==> config.mk <==
export PLATFORM = asap7
export DESIGN_NAME = console_io_port
export DESIGN_NICKNAME = d
export VERILOG_FILES = /design/src/rtl/console_io_port.sv
export SDC_FILE = /design/constraint.sdc
export NUM_CORES = 1
export LEC_CHECK = 0
export ABC_CLOCK_PERIOD_IN_PS = 290
export BUFFER_PORTS_ARGS = -buffer_cell BUFx3_ASAP7_75t_R
export CAP_MARGIN = 20
export CORE_MARGIN = 1.2
export CORE_UTILIZATION = 33
export CORNER = BC
export DETAILED_ROUTE_END_ITERATION = 10
export PLACE_DENSITY = 0.52
export SYNTH_ARGS = -nofsm -noshare
export SYNTH_HDL_FRONTEND = slang
export SYNTH_SLANG_ARGS = --single-unit
==> constraint.sdc <==
# times in ps, capacitances in fF
create_clock -name clock -period 290 [get_ports clock]
set_clock_uncertainty 10 [all_clocks]
set_input_delay 58 -clock clock [delete_from_list [all_inputs] [get_ports clock]]
set_output_delay 58 -clock clock [all_outputs]
set_load 0.5 [all_outputs]
==> src/rtl/console_io_port.sv <==
// Platform-side responder for the CPU I/O port bus: console stdin/stdout FIFOs,
// interrupt mask/status, halt/exit-code capture and a free-running cycle counter.
module console_io_port #(
    parameter int RX_DEPTH = 16,
    parameter int TX_DEPTH = 16
) (
    input  logic        clock,
    input  logic        reset,
    input  logic [8:0]  io_port,
    input  logic [15:0] data_out,
    input  logic        data_out_valid,
    output logic [15:0] data_in,
    output logic        irq,
    input  logic [7:0]  rx_byte,
    input  logic        rx_valid,
    output logic        rx_ready,
    output logic [7:0]  tx_byte,
    output logic        tx_valid,
    input  logic        tx_ready,
    output logic        halted,
    output logic [15:0] exit_code
);

    localparam int RX_AW = $clog2(RX_DEPTH);
    localparam int TX_AW = $clog2(TX_DEPTH);
    localparam logic [RX_AW:0] RX_CAP = (RX_AW+1)'(RX_DEPTH);
    localparam logic [TX_AW:0] TX_CAP = (TX_AW+1)'(TX_DEPTH);

    localparam logic [8:0] PORT_HALT   = 9'd0;
    localparam logic [8:0] PORT_STDIN  = 9'd2;
    localparam logic [8:0] PORT_STDOUT = 9'd3;
    localparam logic [8:0] PORT_STATUS = 9'd4;
    localparam logic [8:0] PORT_MASK   = 9'd5;
    localparam logic [8:0] PORT_CYCLES = 9'd32;

    logic [7:0]       rx_mem [RX_DEPTH];
    logic [RX_AW-1:0] rx_rd, rx_wr;
    logic [RX_AW:0]   rx_count;
    logic [7:0]       tx_mem [TX_DEPTH];
    logic [TX_AW-1:0] tx_rd, tx_wr;
    logic [TX_AW:0]   tx_count;

    logic [1:0]  mask;
    logic [15:0] cycle_count;

    logic rx_full, rx_empty, tx_full, tx_empty;
    logic rx_push, rx_pop, tx_push, tx_pop;
    logic [1:0] status;

    assign rx_full  = (rx_count == RX_CAP);
    assign rx_empty = (rx_count == '0);
    assign tx_full  = (tx_count == TX_CAP);
    assign tx_empty = (tx_count == '0);

    // Fullness/emptiness come from the pre-cycle count, so a same-cycle pop never frees a slot.
    assign rx_push = rx_valid && !rx_full && !reset;
    assign rx_pop  = data_out_valid && (io_port == PORT_STDIN) && !rx_empty;
    assign tx_push = data_out_valid && (io_port == PORT_STDOUT) && !tx_full;
    assign tx_pop  = tx_ready && !tx_empty;

    assign rx_ready = !reset && !rx_full;
    assign tx_valid = !tx_empty;
    assign tx_byte  = tx_mem[tx_rd];
    assign status   = {!tx_full, !rx_empty} & mask;
    assign irq      = |status;

    always_ff @(posedge clock) begin
        if (rx_push) rx_mem[rx_wr] <= rx_byte;
        if (tx_push) tx_mem[tx_wr] <= data_out[7:0];
    end

    always_ff @(posedge clock) begin
        if (reset) begin
            rx_rd       <= '0;
            rx_wr       <= '0;
            rx_count    <= '0;
            tx_rd       <= '0;
            tx_wr       <= '0;
            tx_count    <= '0;
            mask        <= '0;
            halted      <= 1'b0;
            exit_code   <= '0;
            cycle_count <= '0;
        end else begin
            if (rx_push) rx_wr <= rx_wr + RX_AW'(1);
            if (rx_pop)  rx_rd <= rx_rd + RX_AW'(1);
            if (rx_push && !rx_pop)      rx_count <= rx_count + (RX_AW+1)'(1);
            else if (rx_pop && !rx_push) rx_count <= rx_count - (RX_AW+1)'(1);

            if (tx_push) tx_wr <= tx_wr + TX_AW'(1);
            if (tx_pop)  tx_rd <= tx_rd + TX_AW'(1);
            if (tx_push && !tx_pop)      tx_count <= tx_count + (TX_AW+1)'(1);
            else if (tx_pop && !tx_push) tx_count <= tx_count - (TX_AW+1)'(1);

            if (data_out_valid && io_port == PORT_HALT) begin
                halted    <= 1'b1;
                exit_code <= data_out;
            end
            if (data_out_valid && io_port == PORT_MASK) mask <= data_out[1:0];

            if (data_out_valid && io_port == PORT_CYCLES) cycle_count <= '0;
            else                                          cycle_count <= cycle_count + 16'd1;
        end
    end

    always_comb begin
        data_in = '0;
        case (io_port)
            PORT_STDIN:  data_in = rx_empty ? 16'h8000 : {8'h00, rx_mem[rx_rd]};
            PORT_STDOUT: data_in = {15'b0, !tx_full};
            PORT_STATUS: data_in = {14'b0, status};
            PORT_MASK:   data_in = {14'b0, mask};
            PORT_CYCLES: data_in = cycle_count;
            default:     data_in = '0;
        endcase
    end

endmodule

==> results.toml, run 1 <==
[timing]
layout_min_cycle_time_ps = 337
tightest_slew_ps = 111
fmax_mhz = 2960
rsz0062_at_grt = "true"
slew_headroom_pct = 65.4
finalCritPeriodShare_pct = 116
finalSetupViolations = 16
layout_setup_ws_ps = -47.4
slew_viol_final = 0
hold_viol = 0

[critical_path]
reg2reg_from = "tx_count[4]"
r2r_slack_ps = 11
reg2reg_depth = 10
timing.rr.end = "tx_count[4]"
startpoint_type = "flop"
path_depth = 9
cpMaxStageDelayCell = "DFFHQNx2"
worstPathArrival_ps = 269
worstPathRequired_ps = 222
crit_top_cell = "BUFx6f"
endpoint_kind = "output port"
setup.worst_path.class = "reg -> out"
max_stage_delay_ps = 42
crit_path_cell_trace = "BUFx6f > BUFx6f > INVx4 > BUFx4f > OAI21x1 > AO21x1 > OA21x2 > AO32x1 > BUFx3"
worstPathMaxFanout = 8
critPathBufInv = 5
worst_path_dominant_cell_family = "buffers and inverters"

[synth]
yosysWarnings = 1
ys_seq_area_share_pct = 41.7
synthTopCellsByArea = "DFFHQNx1, NAND2x1, OA21x2"
synth_nets = 1845
netlist.top_cell.by_area = "DFFHQNx1"
synth_seq_cells = 325
avgSynthCellArea_um2 = 0.126
synth_cells = 1803
synth_cell_type_count = 37
yosys.area.top_type_share_pct = 41.7
synth_area_um2 = 227

[flow_run]
maxCapViolations = 0

[die]
die_h_um = 28.7
io-pin-count = 82
start_util_pct = 33.5
fp.coreArea_um2 = 679
dieWidth_um = 28.7
fp-row-count = 96
die_area_um2 = 821

[clock_tree]
htreeDepth = 1
cts.sinks = 325
cts_buffer_depth = 3
clk_latency_ps = 71
cts_tree = "done"
ctsRootBufferMaster = "BUFx8"
numCtsBuffers = 20
clkTransAtPathRegs_ps = 17

[place]
numPortBuffers = 81
dp_cells = 2063
dp_hpwl_mm = 3.28
gp_congestion = 0.545

[route]
wl_mm = 5.17
first_pass_iters = 4
vias_per_cell = 7.27
dr_total_vias = 15504
dr.first_iter.drc_count = 305
ant_nets = 0
avgRoutedWirePerCell_um = 2.42
drcViolationCount = 0

[layout]
final_layout_size_suffix_gt1_share_pct = 35.0
regArea_um2 = 94.8
final_common_cell = "NAND2x1"
fin_cells = 2134
final.fill_count = 3321
areaGrowthSynthToFinish_pct = 11.7
fin_nets = 1922
multi_input_area_um2 = 113
mostFrequentLayoutCells = "NAND2x1, DFFHQNx1, OA21x2"
antennaDiodeCount = 0

[worst_hold_path]
min_path_type = "in -> reg"
hp-start = "data_out[7]"
holdPathStages = 2
holdPathEnd = "tx_mem[15][7]"

[global_routing]
grt_overflow = 0
grt_use_total_pct = 7.30
grt_max_degree = 38
grt_pass1_vias = 13953
grt_pass1_wl_mm = 7.79

[run_status]
failed_checks = "negative setup slack"
status = "finished, violations left"

[power_and_ir_drop]
irDropWorstVdd_mv = 7.06
total_power_mw = 4.38
powerDensity_mw_per_mm2 = 17200
p_leak_nw = 187
## state kept, by name, summed over array words and instances, names as in the netlist, named ones only
signal       flops
tx_mem         128
cycle_count     16
halted           1
exit_code       16
rx_rd            4
rx_count         5
tx_count         5
rx_wr            4
mask             2
tx_rd            4
tx_wr            4
rx_mem         128
## layer usage
metal	track usage (%)	vias up	routed length (um)
M2	18.2	8654	2280
M6	0	0	0
M1	-	6160	-
M3	14.7	585	2480
M7	0	-	0
M5	1.28	0	119
M4	1.24	105	291
## Yosys cell counts (all sizes together)
cell type	number
OAI22	3
OR2	28
AND3	39
NAND2	346
AO211	2
AO21	118
OR5	12
AND4	11
AOI211	3
BUF	151
AND5	6
NOR2	72
OA22	1
OR4	46
NAND3	1
DFFHQN	325
NOR3	1
OA21	218
OA211	129
AND2	21
AOI21	8
XNOR2	3
AO221	1
AO32	6
FA	4
OAI21	22
INV	174
XOR2	5
OR3	47
## logic make-up after synthesis
group,Yosys count,synth area share [%]
AOI/OAI and AO/OA,511,23.5
xor gates and xnor gates,8,0.564
adders and majority gates,4,0.359
buffers and inverters,325,8.92
DFF,325,41.7
and+or+nand+nor,630,24.9
## through the flow
stage	util [%]	setup TNS [ps]	area [um2]	hold WS, ps	worst slack [ps]
after CTS	37.2	-716	253	1.18	-50.5
after floorplan	-	-51.8	228	25.2	-27.0
after global placement	35.2	-65.9	239	26.4	-30.3
final	37.4	-689	254	4.46	-47.4
after detailed placement	35.2	-70.0	239	26.5	-31.3
after global routing	37.4	-887	254	0.884	-59.6
## repair_timing
item                                    CTS  global route
pin swaps                                13            27
resized for setup                        38            11
hold endpoints to repair                 10             0
setup buffers                             6             5
cloned                                   12             5
hold buffers                              9             0
endpoints found under the setup margin   16            16
## final cells by class
| type | count | area share [%] |
|---|---|---|
| Multi-Input combinational cell | 1153 | 44.3 |
| Sequential cell | 325 | 37.3 |
| Timing Repair Buffer | 205 | 9.00 |
| Clock buffer | 31 | 3.28 |
| Inverter | 174 | 3.06 |
| Tap cell | 241 | 2.77 |
| Clock inverter | 4 | 0.241 |
| Timing Repair inverter | 1 | 0.0344 |
## power breakdown
group | switching (mW) | internal [mW] | total [mW]
combinational | 0.438 | 0.587 | 1.03
sequential | 0.0753 | 1.82 | 1.89
clock | 0.642 | 0.815 | 1.46
## worst max-delay path by stage
| stage | end | slack [ps] | startpoint |
|---|---|---|---|
| floorplan | tx_count[3] | -27 | io_port[6] |
| CTS | data_in[3] | -51 | flop |
| detailed placement | tx_count[4] | -31 | io_port[6] |
| global route | data_in[2] | -60 | flop |
| global placement | tx_count[4] | -30 | io_port[6] |
| finish | data_in[5] | -47 | flop |
Power figures use the tool's default switching activity.
==> run 2: changes to the inputs <==
--- a/config.mk
+++ b/config.mk
@@ -5,6 +5,7 @@
 export SDC_FILE = /design/constraint.sdc
 export NUM_CORES = 1
 export LEC_CHECK = 0
+export ABC_AREA = 1
 export ABC_CLOCK_PERIOD_IN_PS = 290
 export BUFFER_PORTS_ARGS = -buffer_cell BUFx3_ASAP7_75t_R
 export CAP_MARGIN = 20
==> run 2 against run 1 <==
Against the previous run:
- the flow still finishes with violations (negative setup slack)
- sequential share of layout area shrank 0.86 points
- via count is 5.5% higher
- routed wire length rose by 9.3%
- worst setup slack lost 4.8 ps
- critical path depth did not move
- worst hold slack worse by 1.5 ps
- combinational power is 7% higher
- clock power hardly changed
- cell count is 1.5% higher
- register-to-register slack worse by 2 ps
- critical path type unchanged
- first-iteration DRC count rose by 4.9%
- non-clock buffer count increased by 15
==> results.toml, run 2 <==
[run_status]
status = "finished, violations left"
failed_checks = "negative setup slack"

[synth]
synth_cells = 1802
synth_area_um2 = 231
synthTopCellsByArea = "DFFHQNx1, AO21x1, NAND2x1"
synth_seq_cells = 325
synth_fa_ha_area_share_pct = 0.353
netlist.top_cell.by_area = "DFFHQNx1"
yosys.area.top_type_share_pct = 41.0
synth-xor-area-share_pct = 0.0693
synthTopCellsByCount = "AO21x1, DFFHQNx1, NAND2x1"
synth_compound_area_share_pct = 31.1
synth_nets = 1844
synth_comb_area_leader = "compound AO/OA/AOI/OAI gates"
synth-simple-area-share_pct = 19.8
yosysMostFrequentCell = "AO21x1"
synth_ff_type = "DFFHQNx1"
synth_cell_type_count = 38
async_flop_share_pct = 0
avgSynthCellArea_um2 = 0.128
ys_seq_area_share_pct = 41.0
yosysWarnings = 1

[place]
dp_hpwl_mm = 3.67
numPortBuffers = 81
place_ws_ps = -12.7
gp_congestion = 0.548
dp_cells = 2078

[global_routing]
grt_max_degree = 38
grt_overflow = 0
grtUsagem2_pct = 19.2
m3_usage_pct = 15.7
grtUsagem4_pct = 1.46
grt_pass1_vias = 14604
grt_use_total_pct = 7.71
grt-busiest-layer = "M2"
grt_pass1_wl_mm = 8.29

[clock_tree]
clkTransAtPathRegs_ps = 15
clk_latency_ps = 69
cts_tree = "done"
cts_buffer_depth = 3
htreeDepth = 1
ctsRootBufferMaster = "BUFx8"
numCtsBuffers = 20
cts.sinks = 325

[route]
drcViolationCount = 0
wl_mm = 5.65
vias_per_cell = 7.55
avgRoutedWirePerCell_um = 2.61
first_pass_iters = 4
ant_nets = 0
dr_total_vias = 16363
dr.first_iter.drc_count = 320

[timing]
fmax_mhz = 2920
layout_setup_ws_ps = -52.2
rsz0062_at_grt = "true"
finalCritPeriodShare_pct = 118
slew_headroom_pct = 59.9
layout_min_cycle_time_ps = 342
finalSetupViolations = 16
tightest_slew_ps = 128
hold_viol = 0
slew_viol_final = 0

[die]
fp-row-count = 97
fp.coreArea_um2 = 692
dieWidth_um = 28.9
die_h_um = 28.9
die_area_um2 = 834
io-pin-count = 82
start_util_pct = 33.4

[layout]
antennaDiodeCount = 0
final_layout_size_suffix_gt1_share_pct = 23.5
areaGrowthSynthToFinish_pct = 12.4
regArea_um2 = 94.8
final.fill_count = 3272
top_regs = "rx_mem: 128 flops, tx_mem: 128 flops"
fin_nets = 1952
multi_input_area_um2 = 119
fin_cells = 2167
final_common_cell = "AO21x1"
mostFrequentLayoutCells = "AO21x1, DFFHQNx1, NAND2x1"

[critical_path]
worstPathMaxFanout = 30
worst_path_dominant_cell_family = "compound AO/OA/AOI/OAI gates"
setup.worst_path.class = "reg -> out"
startpoint_type = "flop"
worstPathArrival_ps = 274
critPathBufInv = 3
max_stage_delay_ps = 45
worstPathRequired_ps = 222
crit_top_cell = "AO21x1"
endpoint_kind = "output port"
r2r_slack_ps = 10
cpMaxStageDelayCell = "DFFHQNx1"
crit_path_cell_trace = "INVx2 > BUFx12f > AO21x1 > AO21x1 > AND2x2 > AO21x1 > OAI22x1 > AO22x2 > BUFx3"

[power_and_ir_drop]
p_leak_nw = 180
irDropWorstVdd_mv = 5.23
powerDensity_mw_per_mm2 = 17000

[worst_hold_path]
min_path_type = "in -> reg"

[flow_run]
maxCapViolations = 0
==> run 2: cell count changes after synthesis, moves of 15 or more <==
cell / before / now
INVx1: 173 / 149
OR5x1: 11 / 33
NAND2x1: 346 / 194
OAI21x1: 22 / 141
OR2x2: 28 / 1
OR4x1: 44 / 5
OA21x2: 218 / 89
OA211x2: 129 / 20
BUFx3: 19 / 4
OR3x1: 45 / 6
NOR2x1: 72 / 112
AOI21x1: 8 / 78
NAND2x2: 0 / 22
AO21x1: 118 / 353
==> run 2: repair_timing <==
action,in CTS,in global routing
endpoints found under the hold margin,16,0
pin swaps,25,31
setup buffers,8,15
gates resized for setup,41,41
hold buffers,16,0
setup endpoints to repair,17,20
cloned,6,9
==> run 2: final cells by class <==
type	count	share of cell area [%]
Multi-Input combinational cell	1191	45.9
Sequential cell	325	36.5
Timing Repair Buffer	220	8.77
Clock buffer	30	3.22
Tap cell	243	2.73
Inverter	152	2.66
Clock inverter	6	0.275
==> run 2: power breakdown <==
group / leakage (nW) / internal [mW] / switching [mW] / total (mW)
combinational: 126 / 0.569 / 0.528 / 1.10
sequential: 45.7 / 1.79 / 0.0516 / 1.84
clock: 8.70 / 0.827 / 0.646 / 1.47
==> run 2: cells by family (layout without fill, tap and decap cells) <==
family / after synthesis / after routing
DFF: 325 / 325
adders and majority gates: 4 / 4
xor gates and xnor gates: 1 / 1
buffers and inverters: 286 / 408
and+or+nand+nor: 475 / 475
AOI/OAI and AO/OA: 711 / 711
==> run 2: routing by layer <==
metal  up-vias  wire [um]
M2        9283       2400
M3         681       2780
M5           0        116
M6           0          0
M4          93        351
M7           -          0
M1        6306          -
==> run 2: worst register-to-register path: stages (launching register included) <==
cell      delay (ps)
DFFHQNx1          40
INVx1             10
OR4x1             30
BUFx3             16
OA21x2            20
NAND2x2           14
INVx4              7
NAND2x2           10
INVx2              7
FAx1              25
FAx1              21
INVx1             16
AND3x2            27
OAI21x1            9
NAND2x1            9
NOR2x1            11
==> run 2: worst paths after layout <==
| kind | from | end | depth (start not counted) |
|---|---|---|---|
| hold reg to reg | rx_mem[2][1] | rx_mem[2][1] | 1 |
| setup / recovery | flop | data_in[2] | 9 |
| setup reg to reg | rx_count[1] | rx_count[3] | 15 |
| hold / removal | rx_byte[5] | rx_mem[10][5] | 3 |
==> run 2: per-stage QoR <==
step / hold slack (ps) / TNS [ps] / utilization [%] / power (mW) / cell area (um2)
after floorplan: 25.1 / -9.31 / - / 2.61 / 232
after global placement: 25.9 / -19.0 / 35.2 / 2.82 / 244
after detailed placement: 26.2 / -31.4 / 35.2 / 2.81 / 244
after CTS: 0.396 / -667 / 37.1 / 4.34 / 256
after global routing: 1.30 / -782 / 37.6 / 4.52 / 260
final: 3.00 / -632 / 37.6 / 4.41 / 260
==> run 3: changes to the inputs <==
--- a/config.mk
+++ b/config.mk
@@ -6,14 +6,15 @@
 export NUM_CORES = 1
 export LEC_CHECK = 0
 export ABC_AREA = 1
-export ABC_CLOCK_PERIOD_IN_PS = 290
+export ABC_CLOCK_PERIOD_IN_PS = 340
 export BUFFER_PORTS_ARGS = -buffer_cell BUFx3_ASAP7_75t_R
 export CAP_MARGIN = 20
 export CORE_MARGIN = 1.2
 export CORE_UTILIZATION = 33
 export CORNER = BC
 export DETAILED_ROUTE_END_ITERATION = 10
-export PLACE_DENSITY = 0.52
+export PLACE_DENSITY = 0.5
+export SETUP_SLACK_MARGIN = 5.0
 export SYNTH_ARGS = -nofsm -noshare
 export SYNTH_HDL_FRONTEND = slang
 export SYNTH_SLANG_ARGS = --single-unit
==> constraint.sdc (replaced) <==
# times in ps, capacitances in fF
create_clock -name clock -period 340 [get_ports clock]
set_clock_uncertainty 10 [all_clocks]
set_input_delay 68 -clock clock [delete_from_list [all_inputs] [get_ports clock]]
set_output_delay 68 -clock clock [all_outputs]
set_load 0.5 [all_outputs]
==> run 3 against run 2 <==
Against the previous run:
- the flow still finishes with violations (negative setup slack)
- count of clock-buffer cells in the layout is 3 lower
- sequential power shrank 15%
- register-to-register slack better by 27 ps
- largest power group unchanged
- critical endpoint is now data_in[0]
- largest cell class unchanged
==> results.toml, run 3 (synthesis gave the netlist of run 2 again) <==
[run_status]
status = "finished, violations left"
failed_checks = "negative setup slack"

[clock_tree]
cts_tree = "done"
cts_buffer_depth = 3
hold_buffers = 0
cts.sinks = 325
ctsRootBufferMaster = "BUFx8"
clkTransAtPathRegs_ps = 17
clk_latency_ps = 69
htreeDepth = 1
numCtsBuffers = 19

[timing]
layout_setup_ws_ps = -10.9
hold_viol = 0
finalSetupViolations = 7
slew_viol_final = 0
layout_min_cycle_time_ps = 351
slew_headroom_pct = 46.8
rsz0062_at_grt = "true"
fmax_mhz = 2850
finalCritPeriodShare_pct = 103
fin_setup_tns_ps = -34.0
tightest_slew_ps = 170

[place]
gp_congestion = 0.548
numPortBuffers = 81
dp_cells = 2042
dp_hpwl_mm = 3.51
dpl-instance-area_um2 = 239

[critical_path]
max_stage_delay_ps = 47
critPathBufInv = 3
worst_path_dominant_cell_family = "compound AO/OA/AOI/OAI gates"
worstPathRequired_ps = 262
worstPathArrival_ps = 273
crit_top_cell = "AO21x1"
cpMaxStageDelayCell = "DFFHQNx1"
setup.worst_path.class = "reg -> out"
endpoint_kind = "output port"
crit_path_cell_trace = "INVx2 > BUFx6f > AO21x1 > AO21x1 > AO21x1 > NAND2x1 > OAI21x1 > AO21x1 > NAND2x1 > BUFx3"
r2r_slack_ps = 36
startpoint_type = "flop"
worstPathMaxFanout = 9

[die]
io-pin-count = 82
fp-row-count = 97
die_area_um2 = 834
dieWidth_um = 28.9
start_util_pct = 33.4
die_h_um = 28.9
fp.coreArea_um2 = 692

[power_and_ir_drop]
p_leak_nw = 177
powerDensity_mw_per_mm2 = 14200
total_power_mw = 3.63
irDropWorstVdd_mv = 5.29

[global_routing]
grt_use_total_pct = 7.57
grt_pass1_vias = 13988
grt_pass1_wl_mm = 8.06
grt_max_degree = 63
grt_overflow = 0

[route]
avgRoutedWirePerCell_um = 2.66
wl_mm = 5.63
dr.first_iter.drc_count = 273
first_pass_iters = 4
ant_nets = 0
vias_per_cell = 7.52
dr_total_vias = 15922
drcViolationCount = 0

[layout]
fin_nets = 1905
mostFrequentLayoutCells = "AO21x1, DFFHQNx1, NAND2x1"
antennaDiodeCount = 0
top_regs = "rx_mem: 128 flops, tx_mem: 128 flops"
fin_cells = 2118
final_layout_size_suffix_gt1_share_pct = 20.7
post-route-util_pct = 36.9
areaGrowthSynthToFinish_pct = 10.2
fin_area_um2 = 255
final_common_cell = "AO21x1"

[flow_run]
maxCapViolations = 0

[worst_hold_path]
min_path_type = "in -> reg"
[run 3: cell count changes in the layout (fill, tap and decap cells not counted), moves of 4 or more]
cell,change
BUFx3,-30
BUFx2,-16
AO22x1,+5
AO22x2,-5
INVx1,+4
[run 3: path summary, 6_finish.rpt]
path	cells past startpoint	startpoint	endpoint
min reg2reg	1	rx_mem[8][7]	rx_mem[8][7]
max	10	flop	data_in[0]
min	2	data_out[10]	exit_code[10]
max reg2reg	13	tx_count[2]	tx_count[3]
[run 3: report_power, final]
| group | leakage (nW) | internal (mW) | switching (mW) |
|---|---|---|---|
| sequential | 45.6 | 1.52 | 0.0464 |
| combinational | 124 | 0.482 | 0.442 |
| clock | 7.37 | 0.593 | 0.541 |
[run 3: final cells by class]
type                    instances  area, um2
multi-input cells            1191        119
repair buffers                174       19.5
flip-flops and latches        325       94.8
clock inverters                 6      0.744
fillers                      3273        437
inverters                     152       6.87
clock buffers                  27       7.10
well taps                     243       7.09
[run 3: timing repair]
| item | 4_1_cts | 5_1_grt |
|---|---|---|
| endpoints found under the hold margin | 0 | 0 |
| setup buffers | 11 | 17 |
| gates cloned | 6 | 9 |
| gates resized for setup | 60 | 44 |
| endpoints found under the setup margin | 16 | 16 |
| pin swaps | 18 | 25 |
[run 3: through the flow]
| step | hold slack [ps] | worst slack, ps |
|---|---|---|
| floorplan | 25.1 | 5.71 |
| global placement | 25.8 | 16.9 |
| detailed placement | 26.1 | 14.1 |
| CTS | 1.91 | -9.38 |
| global route | 0.564 | -19.5 |
| finish | 4.50 | -10.9 |
[run 3: routing by layer]
layer,GRT usage (%),routed length [um],vias to the layer above
M1,-,-,6211
M2,18.1,2330,8961
M3,16.0,2800,647
M4,1.31,360,103
M5,1.22,141,0
M6,0,0,0
M7,0,0,-
